<file path="config.mk">
export PLATFORM = ihp-sg13g2
export DESIGN_NAME = instr_fetch_unit
export DESIGN_NICKNAME = d
export VERILOG_FILES = /design/src/rtl/instr_fetch_unit.sv
export SDC_FILE = /design/constraint.sdc
export NUM_CORES = 1
export LEC_CHECK = 0
export CAP_MARGIN = 5
export CORE_UTILIZATION = 56
export CTS_CLUSTER_SIZE = 6
export DETAILED_ROUTE_END_ITERATION = 7
export DONT_BUFFER_PORTS = 1
export HOLD_SLACK_MARGIN = 0.05
export PLACE_DENSITY = 0.77
export SLEW_MARGIN = 0
export SYNTH_ARGS = -nofsm -noshare
export SYNTH_HDL_FRONTEND = slang
export SYNTH_SLANG_ARGS = --single-unit
</file>
<file path="constraint.sdc">
create_clock -name clk_i -period 1.1 [get_ports clk_i]
set_input_delay 0.055 -clock clk_i [delete_from_list [all_inputs] [get_ports clk_i]]
set_output_delay 0.055 -clock clk_i [all_outputs]
set_load 0.01 [all_outputs]
</file>
<file path="src/rtl/instr_fetch_unit.sv">
// rtl/instr_fetch_unit.sv - RV32 fetch stage: PC, imem request, instruction buffer toward decode
// Redirect flushes the buffer and restarts fetch at the target.
module instr_fetch_unit #(
    parameter logic [31:0] RESET_PC = 32'h0000_0000,
    parameter int unsigned DEPTH    = 2
) (
    input  logic        clk_i,
    input  logic        rst_ni,
    output logic [31:0] imem_addr_o,
    input  logic [31:0] imem_instr_i,
    input  logic        redirect_valid_i,
    input  logic [31:0] redirect_pc_i,
    output logic        id_valid_o,
    input  logic        id_ready_i,
    output logic [31:0] id_instr_o,
    output logic [31:0] id_pc_o
);
    localparam int unsigned PTR_W = $clog2(DEPTH);
    localparam logic [PTR_W:0] FULL = (PTR_W + 1)'(DEPTH);
    localparam logic [31:0] NOP = 32'h0000_0013;

    logic [31:0]      pc_q, pc_d;
    logic [31:0]      buf_pc_q    [DEPTH];
    logic [31:0]      buf_instr_q [DEPTH];
    logic [PTR_W-1:0] rd_ptr_q, rd_ptr_d;
    logic [PTR_W-1:0] wr_ptr_q, wr_ptr_d;
    logic [PTR_W:0]   count_q, count_d;
    logic             push, pop;

    assign imem_addr_o = pc_q;
    assign id_valid_o  = (count_q != '0) & ~redirect_valid_i;
    assign id_instr_o  = buf_instr_q[rd_ptr_q];
    assign id_pc_o     = buf_pc_q[rd_ptr_q];

    assign pop  = id_valid_o & id_ready_i;
    assign push = ~redirect_valid_i & ((count_q != FULL) | pop);

    always_comb begin
        pc_d     = pc_q;
        rd_ptr_d = rd_ptr_q;
        wr_ptr_d = wr_ptr_q;
        count_d  = count_q;
        if (redirect_valid_i) begin
            // Masking keeps the whole target bus in use; low bits are forced to zero.
            pc_d     = redirect_pc_i & 32'hFFFF_FFFC;
            rd_ptr_d = wr_ptr_q;
            count_d  = '0;
        end else begin
            if (push) begin
                pc_d     = pc_q + 32'd4;
                wr_ptr_d = wr_ptr_q + PTR_W'(1);
            end
            if (pop) begin
                rd_ptr_d = rd_ptr_q + PTR_W'(1);
            end
            case ({push, pop})
                2'b10:   count_d = count_q + (PTR_W + 1)'(1);
                2'b01:   count_d = count_q - (PTR_W + 1)'(1);
                default: count_d = count_q;
            endcase
        end
    end

    always_ff @(posedge clk_i or negedge rst_ni) begin
        if (!rst_ni) begin
            pc_q     <= RESET_PC;
            rd_ptr_q <= '0;
            wr_ptr_q <= '0;
            count_q  <= '0;
            for (int i = 0; i < int'(DEPTH); i++) begin
                buf_pc_q[i]    <= 32'h0;
                buf_instr_q[i] <= NOP;
            end
        end else begin
            pc_q     <= pc_d;
            rd_ptr_q <= rd_ptr_d;
            wr_ptr_q <= wr_ptr_d;
            count_q  <= count_d;
            if (push) begin
                buf_pc_q[wr_ptr_q]    <= pc_q;
                buf_instr_q[wr_ptr_q] <= imem_instr_i;
            end
        end
    end
endmodule

</file>
<file path="ihp-sg13g2_excerpts/config.mk">
# From ihp-sg13g2/config.mk (excerpt)
# The design's config.mk overrides what is set with ?=.
export DONT_USE_CELLS += \
sg13g2_lgcp_1 \
sg13g2_sighold \
sg13g2_slgcp_1 \
sg13g2_dfrbp_2
export IO_PLACER_V ?= Metal2
export IO_PLACER_H ?= Metal3
export MIN_ROUTING_LAYER    ?= Metal2
export MAX_ROUTING_LAYER    ?= Metal5
</file>
<file path="ihp-sg13g2_excerpts/tech.lef">
# From ihp-sg13g2/lef/sg13g2_tech.lef (excerpt)
LAYER Metal2
  TYPE ROUTING ;
  DIRECTION VERTICAL ;
  PITCH 0.48 ;
  WIDTH 0.20 ;
END Metal2
LAYER Metal3
  TYPE ROUTING ;
  DIRECTION HORIZONTAL ;
  PITCH 0.42 ;
  WIDTH 0.20 ;
END Metal3
LAYER Metal4
  TYPE ROUTING ;
  DIRECTION VERTICAL ;
  PITCH 0.48 ;
  WIDTH 0.20 ;
END Metal4
LAYER Metal5
  TYPE ROUTING ;
  DIRECTION HORIZONTAL ;
  PITCH 0.42 ;
  WIDTH 0.20 ;
END Metal5
# From ihp-sg13g2/lef/sg13g2_stdcell.lef (excerpt)
SITE CoreSite
  CLASS CORE ;
  SIZE 0.48 BY 3.78 ;
END CoreSite
</file>
<file path="ihp-sg13g2_excerpts/setRC.tcl">
# From ihp-sg13g2/setRC.tcl (excerpt)
# kohm/um and pF/um, for estimates until the routed wires are extracted.
set_layer_rc -layer Metal2 -resistance 2.53519E-03 -capacitance 1.69121E-04
set_layer_rc -layer Metal3 -resistance 1.54329E-03 -capacitance 1.82832E-04
set_layer_rc -layer Metal4 -resistance 6.31424E-04 -capacitance 1.66454E-04
set_layer_rc -layer Metal5 -resistance 6.84051E-04 -capacitance 8.57431E-05
set_wire_rc -signal -resistance 2.07259E-03 -capacitance 1.73072E-04
set_wire_rc -clock -resistance 2.48603E-03 -capacitance 1.44812E-04
</file>
<file path="ihp-sg13g2_excerpts/cells.lib">
/* An excerpt, not the whole library; the values are those that the flow read. It holds, for a
   selection of cell families, the type with the most instances after synthesis of the first run.
   Some cells of the worst setup path after synthesis of the first run are included. Delay tables
   are given for some arcs of that path. Everything else is left out. */
/* ihp-sg13g2/lib/sg13g2_stdcell_typ_1p20V_25C.lib */
library (sg13g2_stdcell_typ_1p20V_25C) {
  delay_model : table_lookup;
  capacitive_load_unit (1,pf);
  leakage_power_unit : "1pW";
  time_unit : "1ns";
  voltage_unit : "1V";
  nom_temperature : 25;
  nom_voltage : 1.2;
  operating_conditions (sg13g2_stdcell_typ_1p20V_25C) {
    process : 1;
    temperature : 25;
    voltage : 1.2;
  }
  lu_table_template (TIMING_DELAY_7x7ds1) {
    variable_1 : input_net_transition;
    variable_2 : total_output_net_capacitance;
  }
  cell (sg13g2_buf_8) {
    area : 23.5872;
    pin (X) {
      direction : "output";
      function : "A";
      timing () {
        related_pin : "A";
        timing_sense : positive_unate;
        timing_type : combinational;
        cell_rise (TIMING_DELAY_7x7ds1) {
          index_1 ("0.0186, 0.0966, 0.174, 0.3294, 0.6408, 1.263, 2.5074");
          index_2 ("0.001, 0.1872, 0.312, 0.5184, 0.864, 1.44, 2.4");
          values ( \
            "0.0558704, 0.128711, 0.172578, 0.244419, 0.365035, 0.565099, 0.898737", \
            "0.0936785, 0.167695, 0.211413, 0.283443, 0.403843, 0.604508, 0.938082", \
            "0.118276, 0.194256, 0.23788, 0.309986, 0.430223, 0.630608, 0.964049", \
            "0.153844, 0.234287, 0.277558, 0.348997, 0.468887, 0.668695, 1.00243", \
            "0.202884, 0.292883, 0.335451, 0.406911, 0.526009, 0.725633, 1.05896", \
            "0.269509, 0.377137, 0.419155, 0.489546, 0.608051, 0.806617, 1.13888", \
            "0.359444, 0.487487, 0.536873, 0.606497, 0.725066, 0.923544, 1.25452" \
          );
        }
      }
    }
    pin (A) {
      direction : "input";
      capacitance : 0.00856578;
    }
  }
  cell (sg13g2_dfrbpq_1) {
    area : 48.9888;
    cell_leakage_power : 510.516;
    pin (Q) {
      direction : "output";
      function : "IQ";
      timing () {
        related_pin : "CLK";
        timing_sense : non_unate;
        timing_type : rising_edge;
        cell_rise (TIMING_DELAY_7x7ds1) {
          index_1 ("0.0186, 0.0966, 0.174, 0.3294, 0.6408, 1.263, 2.5074");
          index_2 ("0.001, 0.0234, 0.039, 0.0648, 0.108, 0.18, 0.3");
          values ( \
            "0.156312, 0.221556, 0.264872, 0.336742, 0.456284, 0.655461, 0.98727", \
            "0.193883, 0.259702, 0.303134, 0.374646, 0.494267, 0.693571, 1.02603", \
            "0.219552, 0.28525, 0.328671, 0.400172, 0.519756, 0.718981, 1.05283", \
            "0.258003, 0.323679, 0.367198, 0.438686, 0.558207, 0.75734, 1.0894", \
            "0.313349, 0.378983, 0.422406, 0.494019, 0.613563, 0.812697, 1.14462", \
            "0.389671, 0.455303, 0.498808, 0.570266, 0.689911, 0.889149, 1.22102", \
            "0.492522, 0.55849, 0.601935, 0.673454, 0.793027, 0.992345, 1.32417" \
          );
        }
      }
    }
    pin (CLK) {
      direction : "input";
      capacitance : 0.00276968;
    }
    pin (D) {
      direction : "input";
      capacitance : 0.00141962;
    }
    pin (RESET_B) {
      direction : "input";
      capacitance : 0.00508666;
    }
    ff (IQ,IQN) {
      clear : "RESET_B'";
      clocked_on : "CLK";
      next_state : "D";
    }
  }
  cell (sg13g2_mux2_1) {
    area : 18.144;
    cell_leakage_power : 246.339;
    pin (X) {
      direction : "output";
      function : "(!S*A0)+(S*A1)";
      timing () {
        related_pin : "A1";
        timing_sense : positive_unate;
        timing_type : combinational;
        cell_rise (TIMING_DELAY_7x7ds1) {
          index_1 ("0.0186, 0.0966, 0.174, 0.3294, 0.6408, 1.263, 2.5074");
          index_2 ("0.001, 0.0234, 0.039, 0.0648, 0.108, 0.18, 0.3");
          values ( \
            "0.0739772, 0.147182, 0.190821, 0.262339, 0.381917, 0.58114, 0.91278", \
            "0.10688, 0.181721, 0.225516, 0.297168, 0.416751, 0.61599, 0.948034", \
            "0.128941, 0.206308, 0.25024, 0.32202, 0.441679, 0.640791, 0.972701", \
            "0.160148, 0.242939, 0.28699, 0.358847, 0.478802, 0.678058, 1.00997", \
            "0.203497, 0.297555, 0.341776, 0.413615, 0.533619, 0.732956, 1.0646", \
            "0.258935, 0.371554, 0.417337, 0.490087, 0.608886, 0.808814, 1.13903", \
            "0.327581, 0.465905, 0.518083, 0.59248, 0.712915, 0.912528, 1.24421" \
          );
        }
      }
    }
    pin (A0) {
      direction : "input";
      capacitance : 0.00278055;
    }
    pin (A1) {
      direction : "input";
      capacitance : 0.00288461;
    }
    pin (S) {
      direction : "input";
      capacitance : 0.00505031;
    }
  }
  cell (sg13g2_nand2_1) {
    area : 7.2576;
    cell_leakage_power : 81.2456;
    pin (Y) {
      direction : "output";
      function : "!(A*B)";
    }
    pin (A) {
      direction : "input";
      capacitance : 0.00288593;
    }
    pin (B) {
      direction : "input";
      capacitance : 0.00297812;
    }
  }
  cell (sg13g2_o21ai_1) {
    area : 9.072;
    cell_leakage_power : 126.64;
    pin (Y) {
      direction : "output";
      function : "!((A1+A2)*B1)";
    }
    pin (A1) {
      direction : "input";
      capacitance : 0.00337155;
    }
    pin (A2) {
      direction : "input";
      capacitance : 0.0033406;
    }
    pin (B1) {
      direction : "input";
      capacitance : 0.00320963;
    }
  }
}
</file>
* After elaboration in Yosys (flattened, before gate mapping)
Index checks and enable logic that the tools add are counted.
W data, S select, Z words.
** Storage, ports and cells
- Bits in registers :: 164
- Input port bits :: 68
- Output and inout bits :: 97
- Word-level logic and storage cells :: 48
** Operators by class
- Add/sub/neg operators :: 5
- Magnitude comparators :: 3
- Eq/ne operators :: 3
- Muxes and demuxes :: 16
- Bitwise logic cells :: 7
- Reduce and logical (&&, ||, !) cells :: 6
** Operator list (number)
- $mux W32 :: 9
- $bwmux W64 :: 2
- $add A32 B3 Y32 const B :: 1
- $demux W32 S1 :: 1
- $reduce_bool A2 Y1 :: 3
- $ge A2 B2 Y1 const B :: 2
- $not A1 Y2 :: 2
- $pmux W2 S2 :: 1
- $and A1 B1 Y1 :: 3
- $reduce_bool A3 Y1 :: 1
- $add A1 B1 Y1 const B :: 2
- $add A2 B1 Y2 const B :: 1
- $eq A2 B1 Y1 const B :: 1
- $eq A2 B2 Y1 const B :: 1
- $lt A2 B1 Y1 const B :: 1
- $mux W1 :: 2
- $mux W2 :: 1
- $ne A2 B2 Y1 const B :: 1
- $reduce_and A2 Y1 :: 1
- $sub A2 B1 Y2 const B :: 1
- $logic_and A1 B1 Y1 :: 1
- $not A1 Y1 :: 1
- $or A1 B1 Y1 :: 1

* Logic depth before layout (Yosys ltp)
Gate-level depths: netlist of the first run.
- Word-level depth :: 8
- Gate-level depth with buffers :: 8
- Gate-level depth less buffers :: 5

* Worst setup path after synthesis of the first run
No wires, ideal clock.
- Kind :: register to register
- From :: register pc_q[14], in the netlist imem_addr_o[14]
- To :: register pc_q[30], in the netlist imem_addr_o[30]
- Setup time :: 0.118 ns
- Arrival time :: 1.050 ns
- Required time :: 0.982 ns
- Path slack :: -0.068 ns
- Stages on the path, launching flop included :: 8
- Buffers on the path :: 2
- Period minus slack after synthesis :: 1.168 ns
- Cell sequence :: dfrbpq_1 -> buf_8 -> and4_2 -> nand4_1 -> buf_4 -> nor4_2 -> xor2_1 -> mux2_1
** On the way
- Cells in the longest elaborated chain, start to end :: 3
** RTL lines
- start: declaration :: line 22 : logic [31:0] pc_q, pc_d;
- start signal: assignment :: line 75 : pc_q <= pc_d;
- $add A32 B3 Y32 :: line 50 : pc_d = pc_q + 32'd4;
- $mux W32 :: line 49 : if (push) begin
- $mux W32 :: line 43 : if (redirect_valid_i) begin
No other way between the ends. The select of a mux whose other input is x is not followed.
A chain may end at the register's enable or synchronous reset.

* Worst setup path after layout of the first run
- From :: register count_q[0]
- To :: register pc_q[28], in the netlist imem_addr_o[28]
** On the way
- Cells in the longest elaborated chain, start to end :: 6
- Elaborated cells between the ends (all ways) :: 7
- Classes of those cells :: eq/ne (1); bitwise (4); reduce/logical (2)
** RTL lines
- start: declaration :: line 27 : logic [PTR_W:0] count_q, count_d;
- start signal: assignment :: line 78 : count_q <= count_d;
- $reduce_bool A2 Y1 :: line 31 : assign id_valid_o = (count_q != '0) & ~redirect_valid_i;
- $and A1 B1 Y1 :: line 31
- $and A1 B1 Y1 :: line 35 : assign pop = id_valid_o & id_ready_i;
- $or A1 B1 Y1 (*) :: line 36 : assign push = ~redirect_valid_i & ((count_q != FULL) | pop);
- $and A1 B1 Y1 (*) :: line 36
- $reduce_bool A2 Y1 (no source line) (*)
Every way passes the cells marked *; elsewhere a longest branch is shown, timed or not.

* Use of the excerpt's cells after synthesis of the first run
** Cells by type
- mux2_1 :: number 170, total area 3084.5 um^2
- dfrbpq_1 :: number 158, total area 7740.2 um^2
- nand2_1 :: number 46, total area 333.8 um^2
- o21ai_1 :: number 43, total area 390.1 um^2
- buf_8 :: number 13, total area 306.6 um^2
- other types (24) :: number 154, total area 1828.9 um^2
- total :: number 584, total area 13684.2 um^2

* Worst setup path after synthesis of the first run, arc by arc
No wires, ideal clock.
** Launch
- Kind :: register to register
- Clock arrival at the launching flip-flop :: 0.0000 ns
** Arc by arc
- dfrbpq_1 :: timing arc CLK to Q, edges rise to rise, input slew 0.0000 ns, fanout 2, load 0.0187 pF, arc delay 0.1988 ns, arrival at the output 0.1988 ns
- buf_8 :: timing arc A to X, edges rise to rise, input slew 0.0851 ns, fanout 6, load 0.0202 pF, arc delay 0.0957 ns, arrival at the output 0.2945 ns
- and4_2 :: timing arc D to X, edges rise to rise, input slew 0.0266 ns, fanout 3, load 0.0117 pF, arc delay 0.1941 ns, arrival at the output 0.4886 ns
- nand4_1 :: timing arc B to Y, edges rise to fall, input slew 0.0589 ns, fanout 1, load 0.0036 pF, arc delay 0.1052 ns, arrival at the output 0.5938 ns
- buf_4 :: timing arc A to X, edges fall to fall, input slew 0.0913 ns, fanout 6, load 0.0308 pF, arc delay 0.1182 ns, arrival at the output 0.7120 ns
- nor4_2 :: timing arc C to Y, edges fall to rise, input slew 0.0400 ns, fanout 1, load 0.0052 pF, arc delay 0.1234 ns, arrival at the output 0.8354 ns
- xor2_1 :: timing arc B to X, edges rise to rise, input slew 0.1141 ns, fanout 1, load 0.0029 pF, arc delay 0.1222 ns, arrival at the output 0.9576 ns
- mux2_1 :: timing arc A1 to X, edges rise to rise, input slew 0.0588 ns, fanout 1, load 0.0014 pF, arc delay 0.0923 ns, arrival at the output 1.0499 ns
** At the end point
- Arrival time :: 1.0499 ns
- Required time :: 0.9819 ns
- Path slack :: -0.0680 ns

==> results list, run 1 <==
* Max layer used: Metal5
* Number of register bits inferred by synthesis: 158
- Wire length of the first global-routing pass: 42.0 mm
- The portion of synthesized area spent on multiplexers is 0.228.
- The initial utilization of the core area, before any placement, comes to 0.580.
- Entering global routing, the biggest net connects 159 pins.
- Setup slack after placement: -0.0792 ns
- Count of maximum capacitance violations: 0
- The detail route stage leaves a number of antenna-violating nets equal to 0.
* Number of buffers created by CTS: 49
- The signal on the critical path passes through nand2b_2, o21ai_1, buf_4, buf_2, buf_1, nor4_2, xnor2_1, o21ai_1.
- Sequential group share of total power: 0.484
- Die height: 191 um
* Count of endpoints failing setup in the final report: 42
- Post-synth top cells: sg13g2_mux2_1 (170), sg13g2_dfrbpq_1 (158), sg13g2_nand2_1 (46), sg13g2_o21ai_1 (43), sg13g2_xnor2_1 (27)
* Total wire length after detailed routing: 27.8 mm
- Core footprint: 23600 um^2
- Count of buffers inserted at the top-level ports: 0
- The area growth from synthesis to layout is 32.1%.
- In this run the critical register-to-register path is launched from count_q[0]$_DFFE_PN0P_.
* Floorplan die area: 36600 um^2
* DR WL Metal3: 11.7 mm
* Total power per unit cell area: 1350 nW/um^2
- In the final layout, the share of cells above drive strength 1 is 0.212.
- Area share of the largest cell type after synthesis: 0.566
- Of the total power, the share spent switching nets is 0.212.
* First-pass DRT Iterations: 5
- sg13g2_mux2_1 is the most common cell in the netlist.
* Peak Freq: 851 MHz
* Detailed-route via count: 5145
* Type of the worst setup path: reg -> reg
* Drt wl/cell: 34.8 um
* Setup crit end kind: register
- Internal portion of total power: 19.3 mW
* Post-Synthesis Mean Instance Area: 23.4 um^2
- The smallest clock period supported by the final layout is computed as 1.18 ns.
- At the worst endpoint, the required time is 1.35 ns.
* WL Metal2: 15.5 mm
* Nets: 862
- Type of the worst min-delay path: in -> reg
- Worst-case headroom to the max-slew limit: 0.888
- Antenna violations before repair: 0
- Across the placement rows, the number of tap cells is 0.
- The kind of cell with the highest combined delay along the critical path is buffers and inverters.
- Global router's overall resource usage: 0.100
- The worst-case IR drop observed on VDD is 0.0221 V.
- Width of the chip: 191 um
- 0 antenna diodes ended up in the layout.
- After layout, the worst setup slack is -0.0755 ns.
- In the finished design, the share of the clock period the worst path needs comes to 1.07.
- Of the synthesized area, sequential elements account for 0.566.
- Data on the critical path arrives at its endpoint at 1.42 ns.
- Via count of the first global-routing pass: 5512
* Reg2reg path depth: 8
* Number of warnings reported in the yosys synthesis log: 1
* Worst-case hold slack: -0.225 ns
- Part of the total power dissipated in combinational logic: 0.257
- After synthesis the cells add up to 13700 um^2.
- Counting instances, the worst hold path has a depth of 1.
- Of the total power, the clock network draws 0.258.
- The clock net in this run drives a total of 158 sinks.
- The completed layout was analyzed and its total power is 24.4 mW.
- Destination of the worst hold path: imem_addr_o[7]$_DFFE_PN0P_
- Worst Hold Launch: redirect_valid_i
- Sum of net half-perimeters after detailed placement: 17.7 mm
- Clock skew on the completed layout was measured at 0.0177 ns.
- CTS Hold Bufs: 95
- After detailed routing, the number of vias per cell comes to 6.44.
- For this block, the initial DRC count from the detailed router was 263.
- Largest buffer count on any clock path: 3
- Synth Flop Type: sg13g2_dfrbpq_1
- Crit-path most repeated cell: sg13g2_o21ai_1
* Simple-gate share of the synthesized area: 0.0804
- After synthesis, the cell types taking the most area are sg13g2_dfrbpq_1 (57%), sg13g2_mux2_1 (23%), sg13g2_xnor2_1 (2.9%), sg13g2_o21ai_1 (2.9%), sg13g2_nand2_1 (2.4%).
- Main combinational cell family by area after synthesis: multiplexers
- Level count of the clock H-tree: 5
- Failing checks: negative hold slack, max-fanout violations, negative setup slack
- Clock transition at path regs: 0.03 ns
- The congestion estimate from routability-driven global placement came to 0.537.
* Site Rows: 40
- The critical path contains buffers and inverters numbering 3 combined.
* Pins Over Slew Limit: 0
- The finished layout holds 799 standard cells, fillers aside.
- Of the total synthesized cell area, the portion taken by XOR and XNOR cells is 0.0350.
- Cells after synthesis: 584
- Number of max-fanout violations in the final report: 1
- The compound-gate portion of the synthesized area is 0.0312.
- Startpoint type of the worst setup path: register
- Across all register-to-register paths, the minimum setup slack is -0.08 ns.
- The flow ran to the end, but the final reports show violations.
* Switching pwr: 5.19 mW
- In this run the critical register-to-register path is captured at imem_addr_o[28]$_DFFE_PN0P_.
- Placed cell count: 619
* Worst path slowest cell: sg13g2_o21ai_1
- Unique cell type count in the Yosys netlist: 29
- In this design, the stage delay of the slowest critical-path cell is 0.20 ns.
- RSZ-0062 raised after global routing: yes
- I/O pins: 165
* Clock root cell: sg13g2_buf_8
- WL Metal4: 607 um
- For this run, design rule violations remaining after detail routing come to 0.
- Cell type with the highest aggregate area in the netlist: sg13g2_dfrbpq_1
- The final hold violation count is 187.
- Clock network latency to the later pin of the worst-skew pair: 0.38 ns
* Largest driver fanout on the critical path: 6
- Leakage power of the design: 557 nW
* CTS tree: built
- Slew at the pin closest to its max-slew limit: 0.280 ns
- After global routing the overflow that remains totals 0.
-- stage by stage --
step | utilization | setup TNS, ns | instance area [um^2]
after floorplan | - | -0.0389 | 13700
after global placement | 0.586 | -0.296 | 13800
after detailed placement | 0.586 | -2.16 | 13800
after CTS | 0.732 | -0.558 | 17300
after global routing | 0.766 | -4.71 | 18100
final | 0.766 | -1.07 | 18100
-- how the worst max path moves through the flow --
stage | start | endpoint | cells after the start
floorplan | imem_addr_o[14]$_DFFE_PN0P_ | imem_addr_o[30]$_DFFE_PN0P_ | 7
global placement | imem_addr_o[5]$_DFFE_PN0P_ | imem_addr_o[22]$_DFFE_PN0P_ | 7
detailed placement | imem_addr_o[5]$_DFFE_PN0P_ | imem_addr_o[22]$_DFFE_PN0P_ | 7
CTS | count_q[0]$_DFFE_PN0P_ | imem_addr_o[23]$_DFFE_PN0P_ | 7
global route | imem_addr_o[16]$_DFFE_PN0P_ | imem_addr_o[26]$_DFFE_PN0P_ | 6
finish | count_q[0]$_DFFE_PN0P_ | imem_addr_o[28]$_DFFE_PN0P_ | 8
-- per-layer routing --
layer   global-route usage  vias up
Metal1                   -     2587
Metal2               0.261     2467
Metal3               0.147       88
Metal4             0.00535        3
Metal5                   0        -
-- repair_timing --
action | in CTS | in global routing
gates cloned | 0 | 0
setup buffers | 8 | 24
gates resized for setup | 35 | 78
endpoints found under the setup margin | 147 | 177
pin swaps | 17 | 27
hold endpoints to repair | 261 | 187
-- sequential cells by signal, summed over array words and instances (netlist names) --
signal and cells:
buf_instr_q 64, count_q 2, imem_addr_o 30, buf_pc_q 60
wr_ptr_q 1, rd_ptr_q 1
-- final cells by class --
class                   instances  area, um^2
repair buffers                209        3410
fillers                       772        5520
flip-flops and latches        158        7760
clock buffers                  54        1540
multi-input cells             363        5280
inverters                       9        49.0
tie cells                       4        29.0
clock inverters                 2        10.9
-- cell usage in the layout (no fill, tap or decap), drive strengths merged, types with 5 or more instances in the layout --
cell / synthesis / final
nand2b: 6 / 6
nor4: 15 / 15
dfrbpq: 158 / 158
nand2: 47 / 47
buf: 53 / 169
mux2: 172 / 172
nand3: 6 / 6
o21ai: 43 / 43
dlygate4sd3: 0 / 93
nor3: 8 / 8
xnor2: 27 / 27
xor2: 6 / 6
inv: 9 / 11
nand4: 8 / 8
nor2: 10 / 10
and4: 5 / 5
-- cell families after synthesis --
| family | Yosys count |
|---|---|
| compound gates | 47 |
| xor+xnor | 33 |
| buf+inv | 62 |
| flops | 158 |
| mux | 172 |
| other cells | 1 |
| simple gates | 111 |
-- power groups by stage --
stage | Sequential [mW] | Clock (mW) | Combinational (mW)
2_1_floorplan | 11.6 | 0 | 3.92
3_3_place_gp | 11.7 | 0 | 4.89
3_5_place_dp | 11.8 | 0 | 4.96
4_1_cts | 11.8 | 6.33 | 5.60
5_1_grt | 12.0 | 6.65 | 6.73
6_report | 11.8 | 6.32 | 6.29
(Power assumes the default switching activity.)
==> run 2: changes to the inputs <==
Settings changed: CORE_UTILIZATION 56 to 50, GPL_ROUTABILITY_DRIVEN set to 0, PLACE_DENSITY 0.77 to 0.7.
==> run 2 against run 1 <==
Effect of this change: die area increased by 9.8%; sequential cell count unchanged; combinational power increased by 9.7%; global-route usage decreased by 1.3 points; critical endpoint is now buf_instr_q[35]$_DFFE_PN0P_; sequential share of layout area decreased by 1.1 points; non-clock buffer count increased by 16; the flow still finishes with violations (negative hold slack, max-fanout violations, negative setup slack); critical path depth increased by 2.
==> results list, run 2 (synthesis results as in run 1) <==
- Clock power share: 0.252 (-0.006)
- Data arrival, critical path: 1.48 ns (+0.06 ns)
* Destination of the critical timing path: buf_instr_q[35]$_DFFE_PN0P_
- Via count of the first global-routing pass: 5460 (-0.94%)
- The switching component of the power is 5.28 mW (+1.9%).
* Largest driver fanout on the critical path: 7 (+1)
* DR WL Metal3: 12.4 mm (+5.4%)
- The post-route antenna net violation count came to 0 (unchanged).
* Startpoint type of the worst setup path: register
* Antenna violations before repair: 0 (unchanged)
* I/O pins: 165 (unchanged)
- STA classifies the critical path endpoint as a register.
* Filler instances: 1034 (+34%)
- The number of diodes added for antenna fixing is 0 (unchanged).
* Failing checks: negative hold slack, max-fanout violations, negative setup slack
* Outcome: complete, but fails checks
* Placed cell count: 622 (+0.48%)
* Maximum number of pins on one net before global-route repair: 159 (unchanged)
- WL Metal2: 15.3 mm (-1.1%)
- The clock net sink count is 158 (unchanged).
- The transition time at the pin with the least slew margin is 0.302 ns (+0.0217 ns).
* Initial Util: 0.510 (-0.0703)
* Clock root cell: sg13g2_buf_8
- The relative max-transition margin was 0.879 (-0.00867).
* Site Rows: 43 (+7.5%)
- Drt wl/cell: 34.2 um (-2.0%)
- Most flop-heavy register: buf_instr_q
- Nets: 878 (+1.9%)
- The final hold violation count came to 114 (-39%).
* Internal portion of total power: 19.7 mW (+2.4%)
* Final non-filler cell total: 814 (+1.9%)
- Share of the clock period used by the worst path: 1.10 (+0.0338)
- Fraction of power spent switching nets: 0.211 (-0.000771)
- The number of setup violations in the final report came to 72 (+71%).
* Number of buffers created by CTS: 49 (unchanged)
- Critical path data required time: 1.37 ns (+0.02 ns)
- Width of the chip: 200 um (+4.8%)
- Most used cells in the layout excluding fill and tap cells: sg13g2_mux2_1 (150), sg13g2_dfrbpq_1 (147), sg13g2_dlygate4sd3_1 (85), sg13g2_buf_1 (74), sg13g2_buf_8 (55)
- WL Metal4: 120 um (-80%)
* Max FFs per register: 64 (unchanged)
* Max layer used: Metal4
- Leaving out fill and tap cells, the most frequent cell in the layout is sg13g2_mux2_1.
- Fraction of final layout cells sized beyond drive strength 1: 0.229 (+0.0170)
* Count of maximum capacitance violations: 0 (unchanged)
- The fraction of power consumed by sequential logic came to 0.472 (-0.012).
- Largest buffer count on any clock path: 3 (unchanged)
- Launch point of the critical path: count_q[0]$_DFFE_PN0P_
* Total wire length after detailed routing: 27.8 mm (-0.15%)
* Final core utilization: 0.690 (-0.0759)
- Type of the worst min-delay path: in -> async
- The first-pass GRT wire length came to 39.8 mm (-5.2%).
* Total overflow reported by the global router: 0 (unchanged)
- Worst-case hold slack: -0.201 ns (+0.0235 ns)
- The count of buffers inserted at the top-level ports was 0 (unchanged).
- Level count of the clock H-tree: 5 (unchanged)
- Clock period minus worst slack: 1.21 ns (+0.0371 ns)
* Clock transition at path regs: 0.03 ns (about the same)
* DRC: 0 (unchanged)
- Part of the total power dissipated in combinational logic: 0.276 (+0.019)
- The die span in y came to 200 um (+4.8%).
- The iteration count of the initial detailed-routing pass is 4 (-1).
- Clock network latency to the later pin of the worst-skew pair: 0.39 ns (about the same)
* Reg2reg path depth: 10 (+2)
- The number of well-tap cells placed came to 0 (unchanged).
- The register-to-register path setup slack is -0.11 ns (-0.04 ns).
* Area added between synthesis and finish: 35.4%
- The number of slew-limit violations in the final report came to 0 (unchanged).
- The via count is 5135 (-0.19%).
- The largest vdd supply drop was 0.0129 V (-42%).
- The via-per-instance ratio came to 6.31 (-2.0%).
- TritonCTS built the clock tree.
- The worst register-to-register path ends at buf_instr_q[35]$_DFFE_PN0P_.
* Total power per unit cell area: 1350 nW/um^2 (-0.23%)
- Global router's overall resource usage: 0.0868 (-0.0134)
- Core footprint: 26800 um^2 (+14%)
* Leakage power of the design: 737 nW (+32%)
- The clock skew was 0.0267 ns (+0.00904 ns).
- The half-perimeter wire length of the detailed placement result came to 17.8 mm (+0.56%).
- Floorplan die area: 40200 um^2 (+9.8%)
- The count of routing violations after the opening detailed-route iteration is 175 (-33%).
- Peak Freq: 825 MHz (-3.1%)
- Setup repair after global routing could not meet its margin everywhere.
- The number of max-fanout violations in the final report was 2 (+1).
- The worst-case setup margin in the final layout came to -0.113 ns (-0.0371 ns).
- Startpoint of the lowest-slack register-to-register path: count_q[0]$_DFFE_PN0P_
- The critical path in this run is classified as reg -> reg.
run 2: cell count changes in the layout (fill, tap and decap cells not counted), moves of 3 or more:
cell / delta
sg13g2_mux2_2: +7
sg13g2_buf_16: +10
sg13g2_buf_4: +3
sg13g2_mux2_1: -7
sg13g2_buf_1: +15
sg13g2_dlygate4sd3_1: -8
sg13g2_buf_2: -4
run 2: per-layer routing:
layer   up-vias  global-route usage
Metal5        -                   0
Metal4        0                   0
Metal3       33               0.143
Metal2     2480               0.211
Metal1     2622                   -
run 2: critical path: stages, from the launching register on:
cell and delay, ns:
sg13g2_dfrbpq_1 0.17, sg13g2_nand2b_2 0.09, sg13g2_buf_1 0.07, sg13g2_buf_2 0.07, sg13g2_nor2_2 0.03, sg13g2_nor3_2 0.13, sg13g2_buf_8 0.14, sg13g2_buf_16 0.09
sg13g2_buf_1 0.08, sg13g2_buf_2 0.08, sg13g2_mux2_1 0.15
run 2: cell type report:
type	count	area [um^2]	share of cell area
sequential	158	7760	0.419
multi-input combinational	363	5310	0.286
timing repair buffer	225	3840	0.207
clock buffer	53	1530	0.0828
inverter	9	49.0	0.00264
tie	4	29.0	0.00157
clock inverter	2	10.9	0.000588
run 2: worst min path at each step:
stage	from	endpoint	slack, ns	depth (start not counted)
after floorplan	imem_instr_i[0]	buf_instr_q[0]$_DFFE_PN1P_	0.14	1
after global placement	imem_instr_i[4]	buf_instr_q[4]$_DFFE_PN1P_	0.14	1
after detailed placement	redirect_valid_i	count_q[0]$_DFFE_PN0P_	0.14	1
after CTS	redirect_valid_i	imem_addr_o[31]$_DFFE_PN0P_	-0.23	1
after global routing	rst_ni	imem_addr_o[8]$_DFFE_PN0P_	-0.18	0
final	rst_ni	imem_addr_o[9]$_DFFE_PN0P_	-0.20	0
run 2: what timing repair did:
item	in CTS	in global routing
pin swaps	19	14
gates resized for setup	39	97
hold endpoints to repair	260	189
setup endpoints to repair	120	163
hold buffers	74	12
setup buffers	12	39
run 2: stage by stage:
stage               total power, mW  worst slack, ns  cell area (um^2)  hold slack, ns  setup TNS (ns)
floorplan                      15.5          -0.0383             13700           0.136         -0.0389
global placement               16.8          -0.0336             14000           0.142          -0.215
detailed placement             16.9          -0.0734             14000           0.144           -1.51
CTS                            23.7          -0.0512             17000          -0.229          -0.325
global route                   25.9           -0.169             18500          -0.185          -10.17
finish                         25.0           -0.113             18500          -0.201           -1.96
run 2: power groups by stage:
stage / registers, mW / logic [mW] / clock network, mW
after floorplan: 11.6 / 3.92 / 0
after global placement: 11.7 / 5.06 / 0
after detailed placement: 11.8 / 5.13 / 0
after CTS: 11.8 / 5.55 / 6.34
after global routing: 12.0 / 7.34 / 6.62
final: 11.8 / 6.90 / 6.30
==> run 3: changes to the inputs <==
Settings changed: CORE_ASPECT_RATIO set to 1.5.
==> run 3 against run 2 <==
Effect of this change: the flow still finishes with violations (negative hold slack, max-fanout violations, negative setup slack); critical path type unchanged; clock skew decreased by 0.023 ns; final cell count shrank 3.4%; design area fell by 3.6%; die area is 0.59% higher; first-iteration DRC count increased by 41%; register-to-register slack improved by 0.03 ns; sequential power about the same; utilization down 2.7 points; setup slack improved by 0.027 ns; power fell by 2.4%; critical endpoint is now imem_addr_o[14]$_DFFE_PN0P_; sequential cell count unchanged.
==> results list, run 3 (synthesis results as in run 1) <==
* Max FFs per register: 64 (unchanged)
* Largest delay share family, worst path: simple AND/OR/NAND/NOR gates
- The Metal2 layer wirelength in the final routing was 15.1 mm (-1.3%).
* Sum of net half-perimeters after detailed placement: 17.9 mm (+0.64%)
- DRC violation total after the first TritonRoute iteration: 247 (+41%)
- Total wire length after detailed routing: 27.2 mm (-2.1%)
- Maximum number of pins on one net before global-route repair: 159 (unchanged)
- Clock root cell: sg13g2_buf_8
- The count of buffers inserted at the top-level ports came to 0 (unchanged).
- Internal portion of total power: 19.3 mW (-2.3%)
* Die height: 238 um (+19%)
* Area added between synthesis and finish: 30.6%
* Via count of the first global-routing pass: 5409 (-0.93%)
- The count of boundary I/O pins was 165 (unchanged).
- Fraction of final layout cells sized beyond drive strength 1: 0.234 (+0.00560)
- The routed wirelength normalized by instance count was 34.6 um (+1.4%).
- The total power density per cell area was 1370 nW/um^2 (+1.2%).
* Worst-case headroom to the max-slew limit: 0.916 (+0.0362)
* Worst-case hold slack: -0.196 ns (+0.00555 ns)
- Core footprint: 26900 um^2 (+0.32%)
- The number of well-tap cells placed was 0 (unchanged).
- The maximum clock rate came to 843 MHz (+2.3%).
- Outcome: complete, but fails checks
- The maximum level of the CTS H-tree came to 5 (unchanged).
- Detailed-route via count: 5063 (-1.4%)
- Pins Over Slew Limit: 0 (unchanged)
* Clock power share: 0.257 (+0.005)
- Setup repair after global routing could not meet its margin everywhere.
- The detailed-routed wire length on Metal4 is 292 um (+140%).
- Floorplan die area: 40400 um^2 (+0.59%)
* Type of the worst min-delay path: in -> async
- The number of diodes added for antenna fixing is 0 (unchanged).
- Worst supply voltage drop on vdd: 0.0178 V (+38%)
- The switching component of the power came to 5.14 mW (-2.7%).
* Largest buffer count on any clock path: 3 (unchanged)
- The data required time at the worst endpoint came to 1.33 ns (-0.04 ns).
* Largest driver fanout on the critical path: 8 (+1)
- Count of final hold-check violations: 158 (+39%)
- The starting density of the core is 0.508 (-0.00165).
- Most common cell after layout, fill and taps aside: sg13g2_mux2_1
* Most flop-heavy register: buf_instr_q
* Sum of buffers and inverters on the critical path: 2 (-4)
- Global router's overall resource usage: 0.0869 (+0.000144)
- Antenna violations before repair: 0 (unchanged)
- Crit-path max cell delay: 0.19 ns (+0.02 ns)
- Cells along the critical path: and4_1, o21ai_1, buf_2, buf_8, nor4_2, xnor2_1, o21ai_1
* Count of maximum capacitance violations: 0 (unchanged)
- The largest individual stage delay along the critical path comes from the cell sg13g2_and4_1.
* Wire length of the first global-routing pass: 40.0 mm (+0.56%)
- The worst setup path is captured at a register.
- The detailed-route DRC error count came to 0 (unchanged).
* Final setup margin: -0.0858 ns (+0.0269 ns)
- The final reports fail on negative hold slack, max-fanout violations, negative setup slack.
- The standard-cell row count is 53 (+23%).
- Routed Antenna Nets: 0 (unchanged)
- Part of the total power dissipated in combinational logic: 0.259 (-0.017)
- The number of max-fanout violations in the final report is 2 (unchanged).
- Width of the chip: 170 um (-15%)
- First-pass DRT Iterations: 4 (unchanged)
* Slew at the pin closest to its max-slew limit: 0.211 ns (-0.0908 ns)
- Final core utilization: 0.664 (-0.0267)
- The part of the cycle the worst path needs was 1.08 (-0.0244).
* Clock transition at path regs: 0.03 ns (about the same)
* Nets: 851 (-3.1%)
- Clock network latency to the later pin of the worst-skew pair: 0.36 ns (-0.03 ns)
- Setup TNS: -0.902 ns (+1.06 ns)
- The share of total power consumed by net switching came to 0.211 (-0.000709).
- The endpoint arrival time on the critical path came to 1.41 ns (-0.07 ns).
- The setup path with the least slack is of type reg -> reg.
* Total clock sinks: 158 (unchanged)
* Number of buffers created by CTS: 49 (unchanged)
- Total overflow reported by the global router: 0 (unchanged)
* CTS tree: built
* Max Clock Skew: 0.00365 ns (-0.0230 ns)
- Leakage power of the design: 759 nW (+2.9%)
- DR WL Metal3: 11.8 mm (-4.4%)
- The via-per-instance ratio was 6.44 (+2.1%).
- The worst setup path is launched from a register.
- The number of setup violations in the final report came to 23 (-68%).
- The library cells used most frequently in the layout, excluding fill and tap cells, are sg13g2_mux2_1 (148), sg13g2_dfrbpq_1 (147), sg13g2_dlygate4sd3_1 (83), sg13g2_buf_8 (59), sg13g2_buf_1 (55).
- The most numerous cell type found on the critical path is sg13g2_o21ai_1.
- Clock period minus worst slack: 1.19 ns (-0.0269 ns)
- Sequential group share of total power: 0.484 (+0.012)
## run 3: power groups by stage
stage | clock [mW] | combinational, mW | sequential (mW)
2_1_floorplan | 0 | 3.92 | 11.6
3_3_place_gp | 0 | 4.90 | 11.7
3_5_place_dp | 0 | 4.97 | 11.8
4_1_cts | 6.32 | 5.68 | 11.8
5_1_grt | 6.58 | 6.76 | 12.0
6_report | 6.27 | 6.32 | 11.8
## run 3: worst register-to-register path, stage delays in order, from the launching register on
cell	delay (ns)
sg13g2_dfrbpq_2	0.18
sg13g2_and4_1	0.19
sg13g2_o21ai_1	0.12
sg13g2_buf_2	0.14
sg13g2_buf_8	0.10
sg13g2_nor4_2	0.12
sg13g2_xnor2_1	0.10
sg13g2_o21ai_1	0.10
## run 3: path summary, 6_finish.rpt
check	from	to	slack, ns	cells past startpoint
setup / recovery	imem_addr_o[3]$_DFFE_PN0P_	imem_addr_o[14]$_DFFE_PN0P_	-0.09	7
min in group clk_i	redirect_valid_i	buf_pc_q[10]$_DFFE_PN0P_	0.08	5
hold reg to reg	buf_pc_q[18]$_DFFE_PN0P_	buf_pc_q[18]$_DFFE_PN0P_	0.28	2
hold / removal	rst_ni	imem_addr_o[20]$_DFFE_PN0P_	-0.20	0
setup reg to reg	imem_addr_o[3]$_DFFE_PN0P_	imem_addr_o[14]$_DFFE_PN0P_	-0.09	7
max in group asynchronous	rst_ni	buf_instr_q[3]$_DFFE_PN0P_	1.18	0
## run 3: timing repair
action,4_1_cts,5_1_grt
gates resized for setup,62,65
endpoints found under the hold margin,260,144
setup buffers,15,7
setup endpoints to repair,148,175
hold buffers,68,16
pin swaps,20,12
## run 3: through the flow
stage	total power [mW]	area [um^2]	instances	worst slack (ns)	hold slack, ns
after floorplan	15.5	13700	587	-0.0383	0.136
after global placement	16.6	13900	626	-0.174	0.138
after detailed placement	16.8	13900	626	-0.155	0.139
after CTS	23.8	17000	763	-0.0527	-0.227
after global routing	25.4	17900	786	-0.143	-0.181
final	24.4	17900	786	-0.0858	-0.196
## run 3: layer usage
| metal | vias up | share of wire | track usage |
|---|---|---|---|
| Metal1 | 2569 | - | - |
| Metal2 | 2435 | 0.56 | 0.217 |
| Metal3 | 59 | 0.43 | 0.137 |
| Metal4 | 0 | 0.011 | 0.000653 |
| Metal5 | - | 0 | 0 |
## run 3: cell type report
type / instances / area [um^2]
tie cells: 4 / 29.0
flip-flops and latches: 158 / 7760
clock buffers: 52 / 1530
fillers: 1121 / 9060
clock inverters: 2 / 10.9
multi-input cells: 363 / 5320
inverters: 9 / 49.0
repair buffers: 198 / 3170
